`config.mk`:
```
export PLATFORM = ihp-sg13g2
export DESIGN_NAME = regfile_read_sched
export DESIGN_NICKNAME = d
export VERILOG_FILES = /design/src/rtl/regfile_pkg.sv /design/src/rtl/rr_arbiter.sv /design/src/rtl/regfile_read_sched.sv
export SDC_FILE = /design/constraint.sdc
export NUM_CORES = 1
export LEC_CHECK = 0
export BUFFER_PORTS_ARGS = -buffer_cell sg13g2_buf_2
export CORE_UTILIZATION = 49
export CTS_CLUSTER_DIAMETER = 200
export DETAILED_ROUTE_END_ITERATION = 8
export PLACE_DENSITY = 0.82
export REMOVE_ABC_BUFFERS = 1
export SLEW_MARGIN = 15
export SYNTH_ARGS = -nofsm -noshare
export SYNTH_HDL_FRONTEND = slang
export SYNTH_SLANG_ARGS = --single-unit
```
`constraint.sdc`:
```
create_clock -name clock -period 1.7 [get_ports clock]
set_clock_uncertainty 0.05 [all_clocks]
set_input_delay 0.34 -clock clock [delete_from_list [all_inputs] [get_ports clock]]
set_output_delay 0.34 -clock clock [all_outputs]
set_load 0.01 [all_outputs]
```
`src/rtl/regfile_pkg.sv`:
```
// Shared constants and types for the register-file read scheduler.
package regfile_pkg;

  localparam int REG_ADDR_W = 5;
  localparam int REG_DATA_W = 64;
  localparam logic [REG_ADDR_W-1:0] XZR_IDX = 5'd31;

  // Wide enough for the largest supported requester count (8).
  typedef logic [2:0] req_id_t;

endpackage

```
`src/rtl/rr_arbiter.sv`:
```
// Combinational round-robin arbiter: picks the first requester at or after
// ptr (wrapping). The one-hot grant is gated by enable; idx and found are not.
module rr_arbiter
  import regfile_pkg::*;
#(
  parameter int NREQ = 4
) (
  input  logic [NREQ-1:0] req,
  input  req_id_t         ptr,
  input  logic            enable,
  output logic [NREQ-1:0] grant,
  output req_id_t         idx,
  output logic            found
);

  // Scan from ptr upward modulo NREQ and keep the first active request.
  always_comb begin
    int c;
    c     = 0;
    grant = '0;
    idx   = '0;
    found = 1'b0;
    for (int k = 0; k < NREQ; k++) begin
      c = int'(ptr) + k;
      if (c >= NREQ) c = c - NREQ;
      if (!found && req[c]) begin
        found = 1'b1;
        idx   = req_id_t'(c);
      end
    end
    if (enable && found) grant = NREQ'(1) << idx;
  end

endmodule

```
`src/rtl/regfile_read_sched.sv`:
```
// Round-robin scheduler for the shared 32-entry register read mux.
// Stage 1 registers the granted index onto the mux select; stage 2 captures
// the mux output as the response. Build option REGFILE_XZR_ZERO_EN forces
// reads of index 31 (XZR) to return zero.
module regfile_read_sched
  import regfile_pkg::*;
#(
  parameter int NREQ   = 4,
  parameter int DATA_W = REG_DATA_W,
  parameter int ADDR_W = REG_ADDR_W
) (
  input  logic                     clock,
  input  logic                     reset,
  input  logic [NREQ-1:0]          req_valid,
  input  logic [NREQ*ADDR_W-1:0]   req_addr,
  output logic [NREQ-1:0]          req_ready,
  input  logic                     stall,
  output logic [ADDR_W-1:0]        mux_sel,
  input  logic [DATA_W-1:0]        mux_data,
  output logic                     rsp_valid,
  output logic [$clog2(NREQ)-1:0]  rsp_id,
  output logic [DATA_W-1:0]        rsp_data,
  output logic                     busy
);

  localparam int ID_W = $clog2(NREQ);

  logic [ADDR_W-1:0] mux_sel_q,   mux_sel_d;
  req_id_t           id1_q,       id1_d;
  logic              v1_q,        v1_d;
  req_id_t           rr_ptr_q,    rr_ptr_d;
  logic              rsp_valid_q, rsp_valid_d;
  logic [ID_W-1:0]   rsp_id_q,    rsp_id_d;
  logic [DATA_W-1:0] rsp_data_q,  rsp_data_d;

  logic [NREQ-1:0]   grant;
  req_id_t           gnt_idx;
  logic              gnt_found;
  logic              arb_en;
  logic              hs;
  logic [DATA_W-1:0] cap_data;

  assign arb_en = !reset && !stall;

  rr_arbiter #(.NREQ(NREQ)) u_arb (
    .req    (req_valid),
    .ptr    (rr_ptr_q),
    .enable (arb_en),
    .grant  (grant),
    .idx    (gnt_idx),
    .found  (gnt_found)
  );

  assign hs = |grant;

  // Value stage 2 captures: mux output, optionally zeroed for XZR reads.
  always_comb begin
    cap_data = mux_data;
`ifdef REGFILE_XZR_ZERO_EN
    if (mux_sel_q == ADDR_W'(XZR_IDX)) cap_data = '0;
`endif
  end

  // Next-state for both pipeline stages and the round-robin pointer; stall
  // freezes everything except the response strobe, which drops.
  always_comb begin
    mux_sel_d   = mux_sel_q;
    id1_d       = id1_q;
    v1_d        = v1_q;
    rr_ptr_d    = rr_ptr_q;
    rsp_valid_d = 1'b0;
    rsp_id_d    = rsp_id_q;
    rsp_data_d  = rsp_data_q;
    if (!stall) begin
      rsp_valid_d = v1_q;
      if (v1_q) begin
        rsp_id_d   = id1_q[ID_W-1:0];
        rsp_data_d = cap_data;
      end
      v1_d = hs;
      if (hs) begin
        mux_sel_d = req_addr[gnt_idx*ADDR_W +: ADDR_W];
        id1_d     = gnt_idx;
        rr_ptr_d  = (int'(gnt_idx) == NREQ - 1) ? '0 : gnt_idx + 1'b1;
      end
    end
  end

  // Pipeline and pointer registers; reset discards anything in flight.
  always_ff @(posedge clock) begin
    if (reset) begin
      mux_sel_q   <= '0;
      id1_q       <= '0;
      v1_q        <= 1'b0;
      rr_ptr_q    <= '0;
      rsp_valid_q <= 1'b0;
      rsp_id_q    <= '0;
      rsp_data_q  <= '0;
    end else begin
      mux_sel_q   <= mux_sel_d;
      id1_q       <= id1_d;
      v1_q        <= v1_d;
      rr_ptr_q    <= rr_ptr_d;
      rsp_valid_q <= rsp_valid_d;
      rsp_id_q    <= rsp_id_d;
      rsp_data_q  <= rsp_data_d;
    end
  end

  assign req_ready = grant;
  assign mux_sel   = mux_sel_q;
  assign rsp_valid = rsp_valid_q;
  assign rsp_id    = rsp_id_q;
  assign rsp_data  = rsp_data_q;
  assign busy      = v1_q | rsp_valid_q;

endmodule

```
==> impl_metrics.tcl, run 1 <==
set metrics [dict create \
    fin_nets 756 \
    synth-simple-area-share_pct 19.6 \
    critPathSlowestCell "a221oi_1" \
    path_cells "nor2b_2 -> nor2b_1 -> a221oi_1 -> nand2b_1 -> nor2b_1 -> buf_2" \
    grt.total_usage_pct 9.13 \
    tap_cells 0 \
    synth_top_area_cell "dfrbpq_1" \
    hold_class "in2reg" \
    ant_nets 0 \
    holdWs_ns 0.122 \
    synth_warnings 1 \
    die_x_um 149 \
    arrival_ns 1.29 \
    fmax_mhz 596 \
    hold_viol 0 \
    antenna_found_initial 0 \
    port_buffers 167 \
    setup_viol 0 \
    ys_ff_latch 78 \
    violations "max-fanout violations" \
    dr_total_vias 3307 \
    cts_buffer_depth 2 \
    dieArea_sq_um 22200 \
    drv_fanout 1 \
    multi_input_area_sq_um 2280 \
    synth.area.top_cells "dfrbpq_1 60%, nand2_1 15%, a21oi_1 10%, mux4_1 3.0%, buf_1 2.8%" \
    cts_tree "done" \
    worst-path-buf-inv 1 \
    routed_wl_mm 15.0 \
    dpl.hpwl_mm 12.6 \
    muxShareOfSynthArea_pct 2.99 \
    slew-limit-headroom_pct 89.1 \
    seq_area_sq_um 3820 \
    synth_compound_area_share_pct 12.7 \
    hold_buffers 0 \
    critPathKind "reg2out" \
    synth_area_per_cell_sq_um 17.0 \
    grt.overflow.total 0 \
    cap_violations 0 \
    place_congestion 0.617 \
    initial_core_util_pct 51.1 \
    slowest_delay_ns 0.24 \
    grt_first_pass_wirelength_mm 22.5 \
    dr.pass1.iters 4 \
    clock_latency_ns 0.33 \
    postLayoutCoreUtil_pct 72.8 \
    grt_pass1_vias 3430 \
    status "finished with violations" \
    coreArea_sq_um 12500 \
    period_share_pct 98.7 \
    rsz0062_at_grt "true" \
    clk_pin_slew_ns 0.03 \
    end_kind "output pin" \
    critPathMaxFanout 7 \
    viasPerCell 4.97 \
    dp_slack_ns 0.0393 \
    cts_made_buffers 17 \
    dieHeight_um 149 \
    yosysSeqAreaShare_pct 59.9 \
    placed_cell_area_sq_um 8590 \
    synth_top_area_share_pct 59.9 \
    areaGrowthSynthToFinish_pct 42.5 \
    crit_path_start_kind "register" \
    drive_above_1_share_pct 29.6 \
    synth-xor-area-share_pct 0.228 \
    crit_family "simple AND/OR/NAND/NOR gates" \
    wire_per_inst_um 22.6 \
    cts_root_buf "buf_4" \
    finalCriticalPeriod_ns 1.68 \
    slew_viol_final 0 \
    fillCellCount 594 \
    diodes 0 \
    required_ns 1.31 \
    irDropWorstVdd_mv 7.61 \
    crit_top_cell "nor2b_1" \
    htree_levels 4 \
    stdcell_area_sq_um 9080 \
    netlist_area_sq_um 6370 \
    power_leakage_nw 265 \
    worst_slew_pin_slew_ns 0.273 \
    grt_max_degree 17 \
    setup_ws_ns 0.0224 \
    netlist_instances 374 \
    drt-initial-drc-count 159 \
    synth_comb_area_leader "simple AND/OR/NAND/NOR gates" \
    pin_count 168 \
    clock-sinks 78 \
    power-per-cell-area_nw_per_um2 460 \
    fin_tns_setup_ns 0 \
    rows 29 \
    drcViolationCount 0 \
    synth.distinct_cells 22 \
]
==> layout by cell type (no fill, tap or decap), drive strengths merged <==
master	n
inv	14
tiehi	78
nor3	8
nand3	1
nor2b	7
nand2	134
or2	1
nor2	4
a21oi	71
xor2	1
nand2b	8
buf	239
o21ai	6
mux4	5
a21o	6
or3	1
nor4	1
a221oi	2
dfrbpq	78
==> stage by stage <==
stage	cells	total power, mW
floorplan	424	2.80
global placement	637	3.00
detailed placement	637	3.01
CTS	660	4.20
global route	665	4.33
finish	665	4.18
==> what timing repair did <==
item,in CTS,in global routing
setup endpoints to repair,4,4
pin swaps,3,1
gates resized for setup,0,4
setup buffers,4,5
gates cloned,0,0
==> tightest hold or removal path: stages <==
cell and delay [ns]:
buf_2 0.06, nand2_1 0.03, a21oi_1 0.04
==> layer usage <==
metal | part of all wire [%] | up-vias | wire length [um] | GRT usage [%]
Metal1 | - | 1795 | - | -
Metal2 | 53 | 1455 | 7900 | 22.7
Metal3 | 46 | 50 | 6890 | 14.6
Metal4 | 1.6 | 7 | 237 | 0.0621
Metal5 | 0.080 | - | 12 | 0
==> synth_stat cells <==
| library cell | instances |
|---|---|
| a221oi_1 | 2 |
| inv_1 | 12 |
| xor2_1 | 1 |
| buf_1 | 25 |
| nor2_1 | 4 |
| or2_1 | 1 |
| nor3_1 | 8 |
| nor4_1 | 1 |
| nand2_1 | 134 |
| nand3_1 | 1 |
| a21oi_2 | 1 |
| buf_2 | 1 |
| a21oi_1 | 70 |
| tiehi | 1 |
| o21ai_1 | 6 |
| a21o_1 | 6 |
| nor2b_1 | 7 |
| dfrbpq_1 | 78 |
| buf_8 | 1 |
| mux4_1 | 5 |
| or3_1 | 1 |
| nand2b_1 | 8 |
==> report_power, final <==
| part | internal [mW] | switching [mW] |
|---|---|---|
| Sequential | 2.58 | 0.0273 |
| Clock | 0.712 | 0.469 |
| Combinational | 0.192 | 0.197 |
| Total | 3.49 | 0.693 |
==> sequential cells by signal, summed over array words and instances (netlist names) <==
name,count
rsp_data,64
mux_sel,5
rr_ptr_q,3
id1_q,2
rsp_id,2
rsp_valid,1
v1_q,1
==> path summary, 6_finish.rpt <==
path | from | end | slack, ns | depth (start not counted)
worst min register to register | rsp_data[49] | rsp_data[49] | 0.25 | 2
worst min-delay path | mux_data[19] | rsp_data[19] | 0.12 | 3
worst max register to register | rr_ptr_q[1] | mux_sel[0] | 0.23 | 10
worst max-delay path | rr_ptr_q[1] | req_ready[0] | 0.02 | 6
==> cell type report <==
| cell class | instances | share of cell area (%) |
|---|---|---|
| multi-input cells | 256 | 25.1 |
| flip-flops and latches | 78 | 42.1 |
| clock inverters | 2 | 0.120 |
| clock buffers | 17 | 4.32 |
| tie cells | 78 | 6.23 |
| inverters | 12 | 0.719 |
| repair buffers | 222 | 21.4 |
==> cell families after synthesis <==
| family | after synthesis |
|---|---|
| buffers and inverters | 39 |
| muxes | 5 |
| xor gates and xnor gates | 1 |
| AOI/OAI and AO/OA | 85 |
| other | 1 |
| and+or+nand+nor | 165 |
| DFF | 78 |
Power figures use the tool's default switching activity.
==> run 2: changes to the inputs <==
--- a/config.mk
+++ b/config.mk
@@ -5,8 +5,10 @@
 export SDC_FILE = /design/constraint.sdc
 export NUM_CORES = 1
 export LEC_CHECK = 0
+export ABC_AREA = 1
 export BUFFER_PORTS_ARGS = -buffer_cell sg13g2_buf_2
-export CORE_UTILIZATION = 49
+export CORE_MARGIN = 18
+export CORE_UTILIZATION = 50
 export CTS_CLUSTER_DIAMETER = 200
 export DETAILED_ROUTE_END_ITERATION = 8
 export PLACE_DENSITY = 0.82
==> impl_metrics.tcl, run 2 <==
set metrics [dict create \
    status "finished with violations" \
    violations "max-fanout violations, negative setup slack" \
    worst_slew_pin_slew_ns 0.246 \
    synth_area_per_cell_sq_um 15.5 \
    hold_buffers 0 \
    grt_pass1_vias 3829 \
    final_cell_mix "171 x buf_2, 83 x inv_1, 78 x tiehi, 76 x dfrbpq_1" \
    arrival_ns 1.52 \
    dp_cells 719 \
    cts_tree "done" \
    viasPerCell 5.13 \
    critPathKind "reg2out" \
    dieArea_sq_um 24100 \
    stdcell_area_sq_um 9890 \
    crit_family "simple AND/OR/NAND/NOR gates" \
    slew-limit-headroom_pct 90.2 \
    crit_path_start_kind "register" \
    areaGrowthSynthToFinish_pct 39.3 \
    power_leakage_nw 312 \
    diodes 0 \
    irDropWorstVdd_mv 9.90 \
    cap_violations 0 \
    largest_reg_flops 64 \
    final_common_cell "buf_2" \
    fmax_mhz 525 \
    synth.most_common_cell "inv_1" \
    yosysSeqAreaShare_pct 53.8 \
    dp_slack_ns -0.0437 \
    period_share_pct 112 \
    dr.pass1.iters 4 \
    fin_nets 849 \
    grt_first_pass_wirelength_mm 26.2 \
    tap_cells 0 \
    pin_count 168 \
    dpl.hpwl_mm 14.1 \
    worstReg2RegStart "rr_ptr_q[0]" \
    required_ns 1.31 \
    synth_top_area_share_pct 53.8 \
    slew_viol_final 0 \
    netlist_instances 459 \
    initial_core_util_pct 51.1 \
    grt_max_degree 17 \
    ys_ff_latch 78 \
    drv_fanout 1 \
    antenna_found_initial 0 \
    placed_cell_area_sq_um 9200 \
    critPathMaxFanout 8 \
    synth_ff_type "dfrbpq_1" \
    setup_ws_ns -0.206 \
    crit_top_cell "nor2_2" \
    rsz0062_at_grt "true" \
    finalCriticalPeriod_ns 1.91 \
    cts_buffer_depth 2 \
    synth.area.top_cells "dfrbpq_1 54%, a21oi_1 8.7%, o21ai_1 8.6%, inv_1 6.4%, nand2_1 4.0%" \
    cts_root_buf "buf_4" \
    ant_nets 0 \
    synth_top_area_cell "dfrbpq_1" \
    place_congestion 0.568 \
    fin_tns_setup_ns -0.691 \
    wire_per_inst_um 23.2 \
    hold_viol 0 \
    setup_viol 4 \
    cts_made_buffers 17 \
    dr_total_vias 3892 \
    power-per-cell-area_nw_per_um2 472 \
    ys_top_cells_by_count "83 x inv_1, 78 x dfrbpq_1, 68 x a21oi_1" \
    grt.total_usage_pct 9.68 \
    clock_latency_ns 0.33 \
    stdcell_count 758 \
    fillCellCount 689 \
    ff2ff_setup_slack_ns 0.08 \
    rows 31 \
    hold_class "in2reg" \
    die_x_um 155 \
    clk_pin_slew_ns 0.03 \
    slowest_delay_ns 0.23 \
    synth.distinct_cells 28 \
    path_cells "buf_8 -> nand2_2 -> inv_1 -> nor2_2 -> nor2_2 -> nor2_2 -> nand2_2 -> nor2_2 -> nor2_2 -> nand2_1 -> nand2_1 -> nand2_2 -> nor3_2 -> buf_2" \
    routed_wl_mm 17.6 \
    port_buffers 167 \
    drcViolationCount 0 \
    htree_levels 4 \
    end_kind "output pin" \
    critPathSlowestCell "dfrbpq_2" \
    worstHoldStart "mux_data[32]" \
    grt.overflow.total 0 \
    drive_above_1_share_pct 34.8 \
    critPathLaunch "rr_ptr_q[0]" \
    clock-sinks 78 \
    coreArea_sq_um 13900 \
    drt-initial-drc-count 261 \
    synth_warnings 1 \
    worst-path-buf-inv 3 \
    netlist_area_sq_um 7100 \
    dieHeight_um 155 \
]
run 2: cell types whose count changed after synthesis, sizes merged, moves of 2 or more:
cell,previous run,this run
o21ai,6,67
nand3,1,21
nor3,8,10
nand2b,8,2
nor2,4,27
inv,12,85
mux4,5,0
nand2,134,52
a21o,6,0
a221oi,2,0
buf,27,29
a21oi,71,75
run 2: final timing paths:
path	endpoint	cells past startpoint
setup / recovery	req_ready[0]	14
hold / removal	rsp_data[32]	3
setup reg to reg	rr_ptr_q[0]	17
hold reg to reg	rsp_id[1]	2
run 2: per-stage QoR:
stage | power (mW) | utilization [%] | hold WS (ns)
6_report | 4.67 | 71.2 | 0.123
5_1_grt | 4.85 | 71.2 | 0.0933
4_1_cts | 4.64 | 70.5 | 0.111
3_5_place_dp | 3.40 | 66.3 | 0.234
3_3_place_gp | 3.37 | 66.3 | 0.226
2_1_floorplan | 3.10 | - | 0.214
run 2: cells by family (layout without fill, tap and decap cells):
group | after synthesis | count (layout) | share of synthesized area, %
other | 1 | 78 | 0.102
flip-flops | 78 | 78 | 53.8
XOR/XNOR | 2 | 2 | 0.409
AND/OR/NAND/NOR | 122 | 122 | 15.8
buffers and inverters | 114 | 336 | 11.2
AO/OA/AOI/OAI | 142 | 142 | 18.7
run 2: layer usage:
layer   vias up  track usage, %  wire length (um)
Metal1     2063               -                 -
Metal2     1705            24.7              9260
Metal3      122            14.8              7630
Metal4        2           0.420               670
Metal5        -               0                 7
run 2: timing repair:
action	4_1_cts	5_1_grt
gates cloned	0	0
setup buffers	16	7
gates resized for setup	19	13
endpoints found under the setup margin	7	7
pin swaps	12	17
run 2: final cells by class:
class                      instances  area (sq um)  area share [%]
sequential                        78          3820            38.7
multi-input combinational        266          2580            26.1
timing repair buffer             232          2040            20.7
tie                               78           566            5.73
inverter                          85           474            4.79
clock buffer                      17           392            3.96
clock inverter                     2          10.9           0.110
run 2: power breakdown:
group          total (mW)  internal (mW)  switching, mW
clock network        1.17          0.711          0.462
logic               0.806          0.329          0.477
registers            2.69           2.64         0.0481
total                4.67           3.68          0.987
run 2: worst min-delay path, stage by stage:
cell and delay [ns]:
buf_2 0.06, inv_1 0.03, a21oi_1 0.04
==> run 3: changes to the inputs <==
--- a/config.mk
+++ b/config.mk
@@ -11,7 +11,7 @@
 export CORE_UTILIZATION = 50
 export CTS_CLUSTER_DIAMETER = 200
 export DETAILED_ROUTE_END_ITERATION = 8
-export PLACE_DENSITY = 0.82
+export PLACE_DENSITY_LB_ADDON = 0.05
 export REMOVE_ABC_BUFFERS = 1
 export SLEW_MARGIN = 15
 export SYNTH_ARGS = -nofsm -noshare
==> impl_metrics.tcl, run 3 (synthesized netlist as in run 2, its figures left out) <==
set metrics [dict create \
    seq_area_sq_um 3820 \
    hold_viol 0 \
    period_share_pct 110 \
    postLayoutCoreUtil_pct 71.1 \
    p_int_mw 3.67 \
    diodes 0 \
    port_buffers 167 \
    clock_latency_ns 0.33 \
    comb_power_share_pct 16.2 \
    power.switching_mw 0.959 \
    arrival_ns 1.47 \
    dr.pass1.iters 5 \
    grt_first_pass_wirelength_mm 24.0 \
    die_x_um 155 \
    dr_total_vias 3711 \
    dpl.hpwl_mm 12.7 \
    grt.total_usage_pct 8.83 \
    power_leakage_nw 306 \
    fin_tns_setup_ns -0.923 \
    power-per-cell-area_nw_per_um2 468 \
    rows 31 \
    required_ns 1.31 \
    pin_count 168 \
    final_cell_mix "171 x buf_2, 84 x inv_1, 78 x tiehi, 76 x dfrbpq_1" \
    ant_nets 0 \
    drt-initial-drc-count 156 \
    end_kind "output pin" \
    routed_wl_mm 15.9 \
    finalCriticalPeriod_ns 1.86 \
    dieHeight_um 155 \
    metal4_usage_pct 0 \
    hold_buffers 0 \
    critPathMaxFanout 8 \
    rsz0062_at_grt "true" \
    cts_root_buf "buf_4" \
    antenna_found_initial 0 \
    grt.overflow.total 0 \
    clkPwrFrac_pct 25.7 \
    initial_core_util_pct 51.1 \
    cts_tree "done" \
    placed_cell_area_sq_um 9210 \
    drcViolationCount 0 \
    critPathLaunch "rr_ptr_q[0]" \
    setup_viol 7 \
    tap_cells 0 \
    viasPerCell 4.88 \
    worstReg2RegStart "rr_ptr_q[0]" \
    coreArea_sq_um 13900 \
    drive_above_1_share_pct 34.2 \
    grt_busiest_layer "Metal2" \
    stdcell_area_sq_um 9880 \
    dieArea_sq_um 24100 \
    final_common_cell "buf_2" \
    grtUsagemetal2_pct 22.5 \
    place_congestion 0.589 \
    grt_max_degree 17 \
    fillCellCount 721 \
    hold_class "in2reg" \
    multi_input_area_sq_um 2570 \
    slew_viol_final 0 \
    status "finished with violations" \
    irDropWorstVdd_mv 10.3 \
    crit_path_start_kind "register" \
    seqPwrFrac_pct 58.0 \
    slew-limit-headroom_pct 88.8 \
    worst_slew_pin_slew_ns 0.282 \
    grt_pass1_vias 3742 \
    critPathKind "reg2out" \
    clk_pin_slew_ns 0.03 \
    htree_levels 4 \
    cts_made_buffers 17 \
    setup_ws_ns -0.164 \
    use_metal3_pct 13.9 \
    fmax_mhz 536 \
    holdWs_ns 0.117 \
    swShare_pct 20.7 \
    worstHoldStart "mux_data[1]" \
    cap_violations 0 \
    dp_slack_ns 0.00805 \
    clock-sinks 78 \
    fin_nets 851 \
    wire_per_inst_um 20.9 \
    cts_buffer_depth 2 \
    areaGrowthSynthToFinish_pct 39.1 \
    largest_reg_flops 64 \
    drv_fanout 1 \
    violations "max-fanout violations, negative setup slack" \
]
[run 3: changes by cell type in the layout (fill, tap and decap cells not counted), sizes merged]
cell and delta:
buf +2
[run 3: final cells by class]
cell class	instances	share of cell area, %
Clock buffer	17	3.97
Clock inverter	2	0.110
Inverter	85	4.78
Multi-Input combinational cell	266	26.0
Sequential cell	78	38.7
Tie cell	78	5.73
Timing Repair Buffer	234	20.7
[run 3: repair_timing]
| item | in CTS | in global routing |
|---|---|---|
| resized for setup | 28 | 4 |
| setup endpoints to repair | 4 | 9 |
| pin swaps | 14 | 7 |
| setup buffers | 14 | 8 |
| endpoints found under the hold margin | 0 | 0 |
[run 3: worst paths after layout]
path,to,slack (ns),cells past startpoint
max,req_ready[0],-0.16,12
min,rsp_data[1],0.12,3
max reg2reg,mux_sel[4],-0.11,19
min reg2reg,rsp_id[0],0.24,2
[run 3: worst max-delay path, stage by stage (launching register included)]
cell	delay, ns
dfrbpq_2	0.23
inv_4	0.07
nand2_1	0.05
nand2_2	0.08
nand2_2	0.05
nand2_2	0.08
nor2_2	0.12
inv_2	0.05
nand2_2	0.04
nor2b_2	0.14
buf_2	0.11
nor3_2	0.04
buf_2	0.08
[run 3: metrics by stage]
step | total power [mW] | std cells
after floorplan | 3.10 | 507
after global placement | 3.37 | 721
after detailed placement | 3.39 | 721
after CTS | 4.64 | 754
after global routing | 4.82 | 760
final | 4.63 | 760
[run 3: power by group through the flow]
stage               Clock [mW]  Sequential, mW  Combinational, mW
finish                    1.19            2.69              0.751
global route              1.29            2.69              0.832
CTS                       1.22            2.69              0.730
detailed placement           0            2.71              0.679
global placement             0            2.71              0.663
floorplan                    0            2.73              0.370
[run 3: routing by layer]
| metal | part of all wire, % | wire length [um] | up-vias |
|---|---|---|---|
| Metal1 | - | - | 2057 |
| Metal2 | 56 | 8850 | 1600 |
| Metal3 | 43 | 6830 | 50 |
| Metal4 | 1.3 | 210 | 4 |
| Metal5 | 0.082 | 13 | - |
